## src/rtl/uart_pkg.sv

```systemverilog
// Shared UART framing definitions: FSM state encoding, oversample default and parity sense.
// The receiver imports the same package so both ends agree on framing.
package uart_pkg;

  typedef enum logic [2:0] {
    ST_IDLE   = 3'd0,
    ST_START  = 3'd1,
    ST_DATA   = 3'd2,
    ST_PARITY = 3'd3,
    ST_STOP   = 3'd4
  } uart_state_e;

  localparam int   UART_OVERSAMPLE  = 16;
  localparam logic UART_PARITY_EVEN = 1'b0;
  localparam logic UART_PARITY_ODD  = 1'b1;

endpackage

```

## src/rtl/uart_transmitter_if.sv

```systemverilog
// Byte-source side of the transmitter: valid/ready byte handshake plus the serial line and busy flag.
interface uart_transmitter_if #(
  parameter int DATA_BITS = 8
);
  logic [DATA_BITS-1:0] din;
  logic                 din_valid;
  logic                 din_ready;
  logic                 tx;
  logic                 busy;

  modport master (output din, output din_valid, input din_ready, input tx, input busy);
  modport slave  (input din, input din_valid, output din_ready, output tx, output busy);
endinterface

```

## src/rtl/uart_bit_timer.sv

```systemverilog
// Counts s_tick pulses up to OVERSAMPLE and flags the clk edge that closes a bit period.
// bit_done_o is combinational so the owning FSM advances on exactly that edge.
module uart_bit_timer
  import uart_pkg::*;
#(
  parameter int OVERSAMPLE = UART_OVERSAMPLE
) (
  input  logic clk,
  input  logic rst_n,
  input  logic clr_i,
  input  logic en_i,
  input  logic s_tick_i,
  output logic bit_done_o
);

  localparam int            TW   = (OVERSAMPLE > 1) ? $clog2(OVERSAMPLE) : 1;
  localparam logic [TW-1:0] LAST = TW'(OVERSAMPLE - 1);

  logic [TW-1:0] tick_cnt_q, tick_cnt_d;

  assign bit_done_o = en_i && s_tick_i && (tick_cnt_q == LAST);

  // Clear wins so a tick landing on the accept edge is never counted.
  always_comb begin
    tick_cnt_d = tick_cnt_q;
    if (clr_i)
      tick_cnt_d = '0;
    else if (en_i && s_tick_i)
      tick_cnt_d = bit_done_o ? '0 : tick_cnt_q + 1'b1;
  end

  always_ff @(posedge clk or negedge rst_n) begin
    if (!rst_n) tick_cnt_q <= '0;
    else        tick_cnt_q <= tick_cnt_d;
  end

endmodule

```

## src/rtl/uart_transmitter.sv

```systemverilog
// UART transmitter: serialises accepted bytes as start/data/[parity]/stop frames, LSB first,
// one bit per OVERSAMPLE s_tick pulses. tx is registered and idles high.
module uart_transmitter
  import uart_pkg::*;
#(
  parameter int DATA_BITS  = 8,
  parameter int OVERSAMPLE = UART_OVERSAMPLE,
  parameter int STOP_BITS  = 1,
  parameter int PARITY_EN  = 0,
  parameter int PARITY_ODD = 0
) (
  input  logic                clk,
  input  logic                rst_n,
  input  logic                s_tick,
  uart_transmitter_if.slave   bus
);

  localparam int            BW        = (DATA_BITS > 1) ? $clog2(DATA_BITS) : 1;
  localparam logic [BW-1:0] BIT_LAST  = BW'(DATA_BITS - 1);
  localparam logic          STOP_LAST = (STOP_BITS == 2);
  localparam logic          PAR_SENSE = (PARITY_ODD != 0) ? UART_PARITY_ODD : UART_PARITY_EVEN;

  uart_state_e          state_q, state_d;
  logic [BW-1:0]        bit_cnt_q, bit_cnt_d;
  logic                 stop_cnt_q, stop_cnt_d;
  logic [DATA_BITS-1:0] shift_q, shift_d;
  logic                 par_q, par_d;
  logic                 tx_q, tx_d;
  logic                 busy_q, busy_d;

  logic accept;
  logic bit_done;

  assign accept = bus.din_valid && (state_q == ST_IDLE);

  uart_bit_timer #(
    .OVERSAMPLE (OVERSAMPLE)
  ) u_bit_timer (
    .clk        (clk),
    .rst_n      (rst_n),
    .clr_i      (accept),
    .en_i       (state_q != ST_IDLE),
    .s_tick_i   (s_tick),
    .bit_done_o (bit_done)
  );

  always_comb begin
    state_d    = state_q;
    bit_cnt_d  = bit_cnt_q;
    stop_cnt_d = stop_cnt_q;
    shift_d    = shift_q;
    par_d      = par_q;

    case (state_q)
      ST_IDLE: begin
        if (accept) begin
          shift_d    = bus.din;
          par_d      = (^bus.din) ^ PAR_SENSE;
          bit_cnt_d  = '0;
          stop_cnt_d = 1'b0;
          state_d    = ST_START;
        end
      end
      ST_START: begin
        if (bit_done) begin
          bit_cnt_d = '0;
          state_d   = ST_DATA;
        end
      end
      ST_DATA: begin
        if (bit_done) begin
          shift_d = shift_q >> 1;
          if (bit_cnt_q == BIT_LAST) begin
            stop_cnt_d = 1'b0;
            state_d    = (PARITY_EN != 0) ? ST_PARITY : ST_STOP;
          end else begin
            bit_cnt_d = bit_cnt_q + 1'b1;
          end
        end
      end
      ST_PARITY: begin
        if (bit_done) begin
          stop_cnt_d = 1'b0;
          state_d    = ST_STOP;
        end
      end
      ST_STOP: begin
        if (bit_done) begin
          if (stop_cnt_q == STOP_LAST) state_d    = ST_IDLE;
          else                         stop_cnt_d = 1'b1;
        end
      end
      default: state_d = ST_IDLE;
    endcase
  end

  // tx is driven from the next state so each level appears on the edge that starts its bit.
  always_comb begin
    tx_d = 1'b1;
    case (state_d)
      ST_START:  tx_d = 1'b0;
      ST_DATA:   tx_d = shift_d[0];
      ST_PARITY: tx_d = par_d;
      default:   tx_d = 1'b1;
    endcase
    busy_d = (state_d != ST_IDLE);
  end

  always_ff @(posedge clk or negedge rst_n) begin
    if (!rst_n) begin
      state_q    <= ST_IDLE;
      bit_cnt_q  <= '0;
      stop_cnt_q <= 1'b0;
      shift_q    <= '0;
      par_q      <= 1'b0;
      tx_q       <= 1'b1;
      busy_q     <= 1'b0;
    end else begin
      state_q    <= state_d;
      bit_cnt_q  <= bit_cnt_d;
      stop_cnt_q <= stop_cnt_d;
      shift_q    <= shift_d;
      par_q      <= par_d;
      tx_q       <= tx_d;
      busy_q     <= busy_d;
    end
  end

  assign bus.din_ready = (state_q == ST_IDLE);
  assign bus.tx        = tx_q;
  assign bus.busy      = busy_q;

endmodule

```

## src/flat_wrapper.sv

```systemverilog
// flat-port wrapper written by rule: the top's interface ports become plain ports
module uart_transmitter_flat import uart_pkg::*;
#(
  parameter int DATA_BITS  = 8,
  parameter int OVERSAMPLE = UART_OVERSAMPLE,
  parameter int STOP_BITS  = 1,
  parameter int PARITY_EN  = 0,
  parameter int PARITY_ODD = 0
)
  (clk, rst_n, s_tick, bus_din, bus_din_valid, bus_din_ready, bus_tx, bus_busy);
  uart_transmitter_if #(.DATA_BITS(DATA_BITS)) bus_i ();
  input  logic clk;
  input  logic rst_n;
  input  logic s_tick;
  input wire logic [$bits(bus_i.din)-1:0] bus_din;
  input wire logic [$bits(bus_i.din_valid)-1:0] bus_din_valid;
  output wire logic [$bits(bus_i.din_ready)-1:0] bus_din_ready;
  output wire logic [$bits(bus_i.tx)-1:0] bus_tx;
  output wire logic [$bits(bus_i.busy)-1:0] bus_busy;
  assign bus_i.din = bus_din;
  assign bus_i.din_valid = bus_din_valid;
  assign bus_din_ready = bus_i.din_ready;
  assign bus_tx = bus_i.tx;
  assign bus_busy = bus_i.busy;
  uart_transmitter #(.DATA_BITS(DATA_BITS), .OVERSAMPLE(OVERSAMPLE), .STOP_BITS(STOP_BITS), .PARITY_EN(PARITY_EN), .PARITY_ODD(PARITY_ODD)) u_core (.clk(clk), .rst_n(rst_n), .s_tick(s_tick), .bus(bus_i));
endmodule
```

## config.mk

```make
export PLATFORM = ihp-sg13g2
export DESIGN_NAME = uart_transmitter_flat
export DESIGN_NICKNAME = d
export VERILOG_FILES = /design/src/rtl/uart_pkg.sv /design/src/rtl/uart_transmitter_if.sv /design/src/rtl/uart_bit_timer.sv /design/src/rtl/uart_transmitter.sv /design/src/flat_wrapper.sv
export SDC_FILE = /design/constraint.sdc
export NUM_CORES = 1
export LEC_CHECK = 0
export BUFFER_PORTS_ARGS = -buffer_cell sg13g2_buf_4
export CAP_MARGIN = 20
export CORE_UTILIZATION = 51
export DETAILED_ROUTE_END_ITERATION = 7
export MAX_ROUTING_LAYER = Metal4
export PLACE_DENSITY = 0.76
export SYNTH_ARGS = -nofsm -noshare
export SYNTH_HDL_FRONTEND = slang
export SYNTH_SLANG_ARGS = --single-unit
```

## constraint.sdc

```tcl
create_clock -name clk -period 1.2 [get_ports clk]
set_clock_uncertainty 0.2 [all_clocks]
set_input_delay 0.24 -clock clk [delete_from_list [all_inputs] [get_ports clk]]
set_output_delay 0.24 -clock clk [all_outputs]
set_load 0.005 [all_outputs]
```

==> summary.txt, run 1 <==
Cell Count, Final, Fillers Out -> 194
failing checks -> setup timing
fin crit period -> 1.298 ns
Avg Vias per Cell -> 6.052
sequential share of power -> 0.535
Layout Nets -> 205
hold path start -> bus_din[7]
placed cells -> 178
CP required -> 1.09 ns
internal cell power -> 1.871 mW
Power, Total -> 2.551 mW
Crit Reg-Reg Endpoint -> u_core.shift_q[2]$_DFFE_PN0P_
area grow syn2layout -> 35.87%
tapcell count -> 0
r2r setup slk -> -0.1 ns
Worst Path Arrival -> 1.19 ns
antenna violations before repair -> 0
outcome -> finished with violations
Root Buffer -> buf_2
Pwr Density -> 905.3 nW/um2
Primary FF master, synth -> dfrbpq_1
DP Worst Slack -> -0.1003 ns
final-report hold violation count -> 0
DR WL Metal4 -> 263 um
CTS tree -> done
HP Class -> in -> reg
first-pass GRT wire length -> 6861 um
gr usage total -> 0.08902
vias -> 1174
Worst Max-Slew Pin Slew -> 0.1540 ns
cts hold-fix bufs -> 0
CP Class -> reg -> reg
worst IR drop on VDD -> 11110 uV
cell count of the worst reg-to-reg path -> 9
max_cap viols -> 0
post-route cell area -> 2818 um2
Hold Crit Depth -> 3
CTS H-tree depth -> 2
switching pwr -> 0.6802 mW
Post-Syn Instances -> 132
worst hold path endpoint -> u_core.shift_q[7]$_DFFE_PN0P_
Ports -> 15
first-iteration detailed-routing DRC count -> 52
Yosys reg bits -> 21
Worst-Skew Late Latency -> 0.20 ns
source of the worst register-to-register timing path -> u_core.state_q[0]$_DFF_PN0_
leakage -> 85.43 nW
WL final -> 4105 um
Clock power frac -> 0.094
Comb pwr share -> 0.370
fin. max-slew vios -> 0
Final setup viols -> 16
CTS Buf Count -> 5
Die W -> 98.77 um
Placed Instance Area -> 2537 um2
core area -> 3832 um2
max-fanout violation count -> 0
port buffer count -> 14
max_slew headroom -> 0.9386
PnR worst setup slack -> -0.09829 ns
WL Metal2 -> 2147 um
Clock transition at path regs -> 0.07 ns
Metal3 WL -> 1694 um
routability cong. -> 0.5933
CP endpoint kind -> flop
pin count of the biggest net entering global routing -> 9
fin crit share -> 1.082
Synthesized Nets -> 144
clock buffer depth -> 2
hpwl dp -> 2938 um
fillers -> 173
sequential fraction of the synthesis area -> 0.4961
total grt overflow -> 0
Final ANT Viol Nets -> 0
Critical Path Fanout Max -> 5
beginning of the critical path -> u_core.state_q[0]$_DFF_PN0_
CP Launch Type -> flop
syn_area_per_cell -> 15.71 um2
Initial Util -> 0.5412
die area -> 9756 um2
RSZ-0062 raised after global routing -> yes
Fmax -> 770.2 MHz
site row count -> 16
CTS sink count -> 21
Die Y -> 98.77 um
# diodes -> 0
post-synth cell types -> 25
synthesized area -> 2074 um2
layout cell share with drive strength beyond 1 -> 0.2835
drt wl/cell -> 21.16 um
Ys Warns -> 1
Sw Share -> 0.2666
remaining routing DRC violations -> 0
drt pass-1 iters -> 4
vias in the first global route -> 1188
[final cells by class]
class,count,area [um2],area share
clock buffer,5,45.36,0.01610
inverter,7,45.36,0.01610
sequential,21,1029,0.3651
timing repair buffer,58,667.7,0.2370
clock inverter,3,16.33,0.005795
multi-input combinational,100,1014,0.3599
[cells in the mapped netlist (2+ instances only)]
cell type / n / share of area
nand3_1: 5 / 0.022
buf_1: 3 / 0.011
nand2b_1: 5 / 0.022
inv_1: 6 / 0.016
o21ai_1: 17 / 0.074
a22oi_1: 7 / 0.037
nand2_1: 17 / 0.060
and3_1: 2 / 0.012
a21oi_1: 9 / 0.039
nor3_1: 7 / 0.031
nand3b_1: 2 / 0.012
dfrbpq_1: 21 / 0.50
nor2_1: 12 / 0.042
xnor2_1: 8 / 0.056
[metal layers]
layer,GRT usage,up-vias,part of all wire
Metal5,-,-,0
Metal4,0,0,0.064
Metal3,0.09819,49,0.41
Metal2,0.1658,528,0.52
Metal1,-,597,-
[power by group through the flow]
stage | Sequential (mW) | Clock, mW | Combinational, mW
after CTS | 1.36 | 0.250 | 0.863
final | 1.37 | 0.241 | 0.944
after global routing | 1.38 | 0.279 | 1.04
after detailed placement | 1.37 | 0 | 0.714
after floorplan | 1.38 | 0 | 0.398
after global placement | 1.37 | 0 | 0.691
[per-stage QoR]
step | util | hold slack (ns) | setup TNS, ns
final | 0.7353 | 0.04175 | -1.230
after detailed placement | 0.6619 | 0.08787 | -1.141
after global routing | 0.7353 | 0.02190 | -2.044
after global placement | 0.6619 | 0.07579 | -0.7486
after floorplan | - | 0.06607 | -0.3096
after CTS | 0.7131 | 0.02899 | -0.3378
[how the worst max path moves through the flow]
| stage | to | depth (start not counted) | slack, ns |
|---|---|---|---|
| floorplan | u_core.bit_cnt_q[2]$_DFFE_PN0P_ | 8 | -0.07 |
| global placement | u_core.bus.tx$_DFF_PN1_ | 7 | -0.09 |
| detailed placement | u_core.bus.tx$_DFF_PN1_ | 7 | -0.10 |
| CTS | bus_din_ready | 5 | -0.06 |
| global route | u_core.state_q[1]$_DFF_PN0_ | 9 | -0.16 |
| finish | u_core.shift_q[2]$_DFFE_PN0P_ | 9 | -0.1 |
[state kept, by name (all words and copies together), names as in the netlist]
name                           cells
u_core.bit_cnt_q                   3
u_core.shift_q                     8
u_core.u_bit_timer.tick_cnt_q      4
u_core.par_q                       1
u_core.bus.tx                      1
u_core.bus.busy                    1
u_core.state_q                     3
[layout by cell type (no fill, tap or decap), drive strengths merged, types with 5 or more instances in the layout]
| cell | n |
|---|---|
| nand2 | 17 |
| nand3 | 5 |
| o21ai | 17 |
| xnor2 | 8 |
| nor2 | 12 |
| dfrbpq | 21 |
| inv | 10 |
| nor3 | 8 |
| a21oi | 9 |
| a22oi | 7 |
| buf | 63 |
| nand2b | 6 |
[critical path: stages, from the launching register on]
cell and delay [ns]:
dfrbpq_1 0.19, or2_2 0.14, nand2b_2 0.13, inv_4 0.04, nor3_2 0.05, buf_1 0.08
o21ai_1 0.12, buf_4 0.15, nand2_2 0.06, nand2_2 0.04
[timing repair]
item	CTS	global route
pin swaps	13	11
setup buffers	6	3
setup endpoints to repair	15	20
endpoints found under the hold margin	0	0
gates resized for setup	16	15
[cell families (layout without fill, tap and decap cells)]
group	count (synthesis)	count (layout)	synth area share
compound gates	34	34	0.1574
xor+xnor	8	8	0.05600
buf+inv	11	73	0.04288
flops	21	21	0.4961
simple gates	58	58	0.2476
Power figures use the tool's default switching activity.
==> inputs of run 2 (changes only) <==
--- a/config.mk
+++ b/config.mk
@@ -5,6 +5,7 @@
 export SDC_FILE = /design/constraint.sdc
 export NUM_CORES = 1
 export LEC_CHECK = 0
+export ABC_AREA = 1
 export BUFFER_PORTS_ARGS = -buffer_cell sg13g2_buf_4
 export CAP_MARGIN = 20
 export CORE_UTILIZATION = 51
==> run 2 against run 1 <==
  * The flow still finishes with violations (setup timing)
  * Sequential share of layout area rose by 1.1 points
  * Worst setup slack better by 0.0015 ns
  * Non-clock buffer count down 3
  * Register-to-register slack is essentially flat
  * Sequential cell count stayed put
  * Critical endpoint is now u_core.bus.tx$_DFF_PN1_
==> summary.txt, run 2 <==
outcome -> finished with violations
failing checks -> setup timing
Pwr Density -> 956.7 nW/um2
total grt overflow -> 0
Synthesized Nets -> 152
Worst Path Arrival -> 1.18 ns
hpwl dp -> 2942 um
CP Class -> reg -> reg
fillers -> 165
first-pass GRT wire length -> 6566 um
Layout Nets -> 213
RSZ-0062 raised after global routing -> yes
CP Launch Type -> flop
Worst Max-Slew Pin Slew -> 0.1768 ns
gr usage total -> 0.08586
first-iteration detailed-routing DRC count -> 87
worst IR drop on VDD -> 9985 uV
die area -> 9849 um2
Synth top cells by count -> nand2_1 (31), dfrbpq_1 (21), inv_1 (14)
Yosys top cell area share -> 0.4889
max_slew headroom -> 0.9295
fin crit share -> 1.081
CTS Buf Count -> 5
CTS sink count -> 21
syn_area_per_cell -> 15.03 um2
clock buffer depth -> 2
remaining routing DRC violations -> 0
count leader, synth -> nand2_1
# diodes -> 0
pin count of the biggest net entering global routing -> 9
WL final -> 3999 um
synthesized area -> 2105 um2
synth top area cells -> dfrbpq_1 (49%), nand2_1 (11%), xnor2_1 (4.8%), nor2_1 (4.1%), inv_1 (3.6%)
area of the multi-input gates -> 968.9 um2
CP required -> 1.08 ns
Top reg by flops -> u_core.shift_q
max FFs per register -> 8
fin. max-slew vios -> 0
placed cells -> 181
Ports -> 15
PnR worst setup slack -> -0.09678 ns
HP Class -> in -> async
drt wl/cell -> 19.80 um
Final setup viols -> 15
Yosys reg bits -> 21
Ys Warns -> 1
layout cell share with drive strength beyond 1 -> 0.2624
area grow syn2layout -> 30.78%
antenna violations before repair -> 0
Cell Count, Final, Fillers Out -> 202
most frequent cells in the layout -> buf_1 (32), nand2_1 (31), dfrbpq_1 (17)
drt pass-1 iters -> 4
Die Y -> 99.24 um
CTS tree -> done
routability cong. -> 0.5842
sequential fraction of the synthesis area -> 0.4889
max_cap viols -> 0
CTS H-tree depth -> 2
vias -> 1134
site row count -> 16
r2r setup slk -> -0.1 ns
Root Buffer -> buf_2
tapcell count -> 0
largest registers -> u_core.shift_q: 8 flops, u_core.u_bit_timer.tick_cnt_q: 4 flops
port buffer count -> 14
register area -> 1036 um2
Post-Syn Instances -> 140
vias in the first global route -> 1137
post-route core utilization -> 0.7129
leakage -> 90.82 nW
final-report hold violation count -> 0
Avg Vias per Cell -> 5.614
core area -> 3861 um2
Clock transition at path regs -> 0.07 ns
Final ANT Viol Nets -> 0
max-fanout violation count -> 0
area leader, netlist -> dfrbpq_1
Primary FF master, synth -> dfrbpq_1
Initial Util -> 0.5451
Fin Hold WS -> 0.03864 ns
Worst-Skew Late Latency -> 0.20 ns
post-synth cell types -> 25
most common cell after layout, fill and taps aside -> buf_1
fin crit period -> 1.297 ns
Die W -> 99.24 um
Critical Path Fanout Max -> 5
Fmax -> 771.1 MHz
CP endpoint kind -> flop
-- run 2: cell count changes after synthesis, sizes merged, moves of 3 or more --
cell	delta
o21ai	-14
buf	-3
nand2	+21
nand2b	-3
xor2	+3
nor3	-3
a21oi	-4
nand4	+6
inv	+10
-- run 2: per-layer routing --
layer / share of wire / routed length (um) / track usage / up-vias
Metal5: 0 / 0 / - / -
Metal4: 0.070 / 280 / 0.002033 / 0
Metal3: 0.39 / 1567 / 0.08661 / 50
Metal2: 0.54 / 2150 / 0.1687 / 486
Metal1: - / - / - / 598
-- run 2: path summary, 6_finish.rpt --
check	startpoint	end	cells after the start
max	u_core.state_q[2]$_DFF_PN0_	u_core.bus.tx$_DFF_PN1_	12
min	rst_n	u_core.state_q[1]$_DFF_PN0_	1
max reg2reg	u_core.state_q[2]$_DFF_PN0_	u_core.bus.tx$_DFF_PN1_	12
min reg2reg	u_core.shift_q[0]$_DFF_PN0_	u_core.shift_q[0]$_DFF_PN0_	2
max in group asynchronous	rst_n	u_core.shift_q[2]$_DFFE_PN0P_	2
min in group clk	bus_din[5]	u_core.shift_q[5]$_DFFE_PN0P_	3
-- run 2: worst max-delay path, cell delays in order (launching register included) --
cell and delay (ns):
dfrbpq_2 0.21, nor2_2 0.07, nand2_2 0.09, nand2_2 0.06, inv_4 0.03, nand2_2 0.06, buf_1 0.09, nand3_1 0.09
inv_1 0.06, nor2_2 0.05, nand2_1 0.05, nand2_1 0.07, nor2b_2 0.05
-- run 2: area by class of cell --
class | instances | area share
clock buffers | 5 | 0.01648
clock inverters | 3 | 0.005933
inverters | 17 | 0.04285
multi-input cells | 101 | 0.3520
flip-flops and latches | 21 | 0.3764
repair buffers | 55 | 0.2063
-- run 2: repair_timing --
action	CTS	global route
pin swaps	6	14
setup buffers	7	7
setup endpoints to repair	4	19
hold endpoints to repair	0	1
hold buffers	0	1
gates resized for setup	7	12
-- run 2: metrics by stage --
stage	instance area, um2	power (mW)	TNS [ns]	worst slack, ns
2_1_floorplan	2107	1.916	0	0.02858
3_3_place_gp	2511	2.220	0	0.001276
3_5_place_dp	2511	2.255	-0.2098	-0.08712
4_1_cts	2636	2.541	-0.2703	-0.04080
5_1_grt	2752	2.793	-1.843	-0.1603
6_report	2752	2.633	-0.6803	-0.09678
-- run 2: cells by family (layout without fill, tap and decap cells) --
| group | count (synthesis) | after routing | synth area share |
|---|---|---|---|
| simple gates | 76 | 76 | 0.3112 |
| xor+xnor | 10 | 10 | 0.06897 |
| flops | 21 | 21 | 0.4889 |
| compound gates | 15 | 15 | 0.07316 |
| buf+inv | 18 | 80 | 0.05777 |
-- run 2: report_power, final --
| part | total, mW | internal [mW] | switching (mW) |
|---|---|---|---|
| logic | 0.981 | 0.464 | 0.517 |
| registers | 1.41 | 1.31 | 0.0991 |
| clock network | 0.247 | 0.0908 | 0.156 |
==> inputs of run 3 (changes only) <==
--- a/config.mk
+++ b/config.mk
@@ -12,6 +12,7 @@
 export DETAILED_ROUTE_END_ITERATION = 7
 export MAX_ROUTING_LAYER = Metal4
 export PLACE_DENSITY = 0.76
+export REMOVE_ABC_BUFFERS = 1
 export SYNTH_ARGS = -nofsm -noshare
 export SYNTH_HDL_FRONTEND = slang
 export SYNTH_SLANG_ARGS = --single-unit
==> run 3 against run 2 <==
  * Fmax fell by 1.7%
  * Critical path type unchanged
  * Clock power decreased by 2%
  * Critical path depth is 2 lower
  * Die area stayed put
  * Final area increased by 2.3%
  * The flow still finishes with violations (setup timing)
  * Power rose by 2.5%
  * Sequential cell count is the same
  * Non-clock buffer count is 1 lower
  * Global-route usage grew 0.24 points
  * Combinational power is 7% higher
  * Utilization grew 1.6 points
==> summary.txt, run 3 (synthesized netlist as in run 2, its figures left out) <==
most frequent cells in the layout -> nand2_1 (29), buf_1 (28), dfrbpq_1 (16)
Ports -> 15
max_slew headroom -> 0.9218
# diodes -> 0
vias in the first global route -> 1117
clock buffer depth -> 2
Final setup viols -> 13
Final ANT Viol Nets -> 0
pin count of the biggest net entering global routing -> 9
first-iteration detailed-routing DRC count -> 109
site row count -> 16
placed cells -> 182
Root Buffer -> buf_2
fin. max-slew vios -> 0
first-pass GRT wire length -> 6472 um
core area -> 3861 um2
CP Launch Type -> flop
CP Class -> reg -> reg
layout cell share with drive strength beyond 1 -> 0.2935
CTS sink count -> 21
CP required -> 1.10 ns
Die W -> 99.24 um
slowest stage cell, crit path -> dfrbpq_2
HP Class -> in -> async
CP dominant cell by count -> nand2_2
leakage -> 89.79 nW
Fmax -> 757.9 MHz
CTS tree -> done
CTS H-tree depth -> 2
worst IR drop on VDD -> 9677 uV
die area -> 9849 um2
CP Buf/Inv Count -> 1
r2r setup slk -> -0.12 ns
CP endpoint kind -> flop
Worst Max-Slew Pin Slew -> 0.1960 ns
Layout Nets -> 212
cell chain of the critical path -> nor2_2, nand2_2, nand2_2, inv_4, nand2_2, nand3_1, nor2_1, nand3_1, nand2_1, nor2b_2
fin crit period -> 1.319 ns
antenna violations before repair -> 0
max-fanout violation count -> 0
Avg Vias per Cell -> 5.975
cell count of the worst reg-to-reg path -> 10
max_cap viols -> 0
Critical Path Fanout Max -> 4
RSZ-0062 raised after global routing -> yes
area grow syn2layout -> 33.79%
fin crit share -> 1.100
Critical Path Max Stage Delay -> 0.20 ns
outcome -> finished with violations
vias -> 1201
Worst Path Arrival -> 1.22 ns
hpwl dp -> 3126 um
largest registers -> u_core.shift_q: 8 flops, u_core.u_bit_timer.tick_cnt_q: 4 flops
Worst-Skew Late Latency -> 0.21 ns
PnR worst setup slack -> -0.1194 ns
Clock transition at path regs -> 0.06 ns
Pwr Density -> 958.8 nW/um2
WL final -> 4407 um
remaining routing DRC violations -> 0
tapcell count -> 0
DP Worst Slack -> -0.09486 ns
Fin Hold WS -> 0.03535 ns
drt pass-1 iters -> 4
Cell Count, Final, Fillers Out -> 201
failing checks -> setup timing
most common cell after layout, fill and taps aside -> nand2_1
drt wl/cell -> 21.93 um
post-route core utilization -> 0.7293
gr usage total -> 0.08830
port buffer count -> 14
number of cells on the critical path -> 10
max FFs per register -> 8
CTS Buf Count -> 5
Crit path max-delay family -> simple AND/OR/NAND/NOR gates
total grt overflow -> 0
final-report hold violation count -> 0
Initial Util -> 0.5451
Top reg by flops -> u_core.shift_q
Die Y -> 99.24 um
routability cong. -> 0.5795
## run 3: changes by cell type in the layout (fill, tap and decap cells not counted), sizes merged
cell / before / now
buf: 59 / 58
## run 3: final timing paths
path	start	to
worst max-delay path	u_core.state_q[0]$_DFF_PN0_	u_core.bus.tx$_DFF_PN1_
worst min-delay path	rst_n	u_core.shift_q[1]$_DFFE_PN0P_
worst max register to register	u_core.state_q[0]$_DFF_PN0_	u_core.bus.tx$_DFF_PN1_
worst min register to register	u_core.shift_q[6]$_DFFE_PN0P_	u_core.shift_q[6]$_DFFE_PN0P_
max in group asynchronous	rst_n	u_core.bus.busy$_DFF_PN0_
min in group clk	bus_din[5]	u_core.shift_q[5]$_DFFE_PN0P_
## run 3: power breakdown
group          internal [mW]  switching, mW
Sequential              1.31         0.0948
Clock                 0.0906          0.152
Combinational          0.482          0.569
Total                   1.88          0.816
## run 3: cell type report
class                      instances  area [um2]
fill                             159        1045
sequential                        21        1038
multi-input combinational        101       979.8
timing repair buffer              54       604.2
inverter                          17       132.5
clock buffer                       5       45.36
clock inverter                     3       16.33
## run 3: worst register-to-register path, delay by kind of cell (launching register included)
kind | cells | stage delay (ns)
AND/OR/NAND/NOR | 9 | 0.79
flip-flops | 1 | 0.20
buffers and inverters | 1 | 0.03
## run 3: per-layer routing
| metal | part of all wire | track usage | vias to the layer above | wire length, um |
|---|---|---|---|---|
| Metal4 | 0.11 | 0.008130 | 0 | 475 |
| Metal5 | 0 | - | - | 0 |
| Metal1 | - | - | 594 | - |
| Metal2 | 0.54 | 0.1819 | 526 | 2397 |
| Metal3 | 0.35 | 0.07821 | 81 | 1534 |
## run 3: what timing repair did
item / in CTS / in global routing
cloned: 0 / 0
hold endpoints to repair: 0 / 1
endpoints found under the setup margin: 13 / 19
hold buffers: 0 / 1
pin swaps: 13 / 14
setup buffers: 8 / 3
resized for setup: 10 / 20
## run 3: metrics by stage
stage	setup TNS, ns	total power, mW	instance area, um2
floorplan	-0.06992	1.909	2096
global placement	0	2.202	2518
detailed placement	-0.3123	2.256	2518
CTS	-0.3566	2.560	2662
global route	-2.227	2.850	2816
finish	-0.9280	2.700	2816
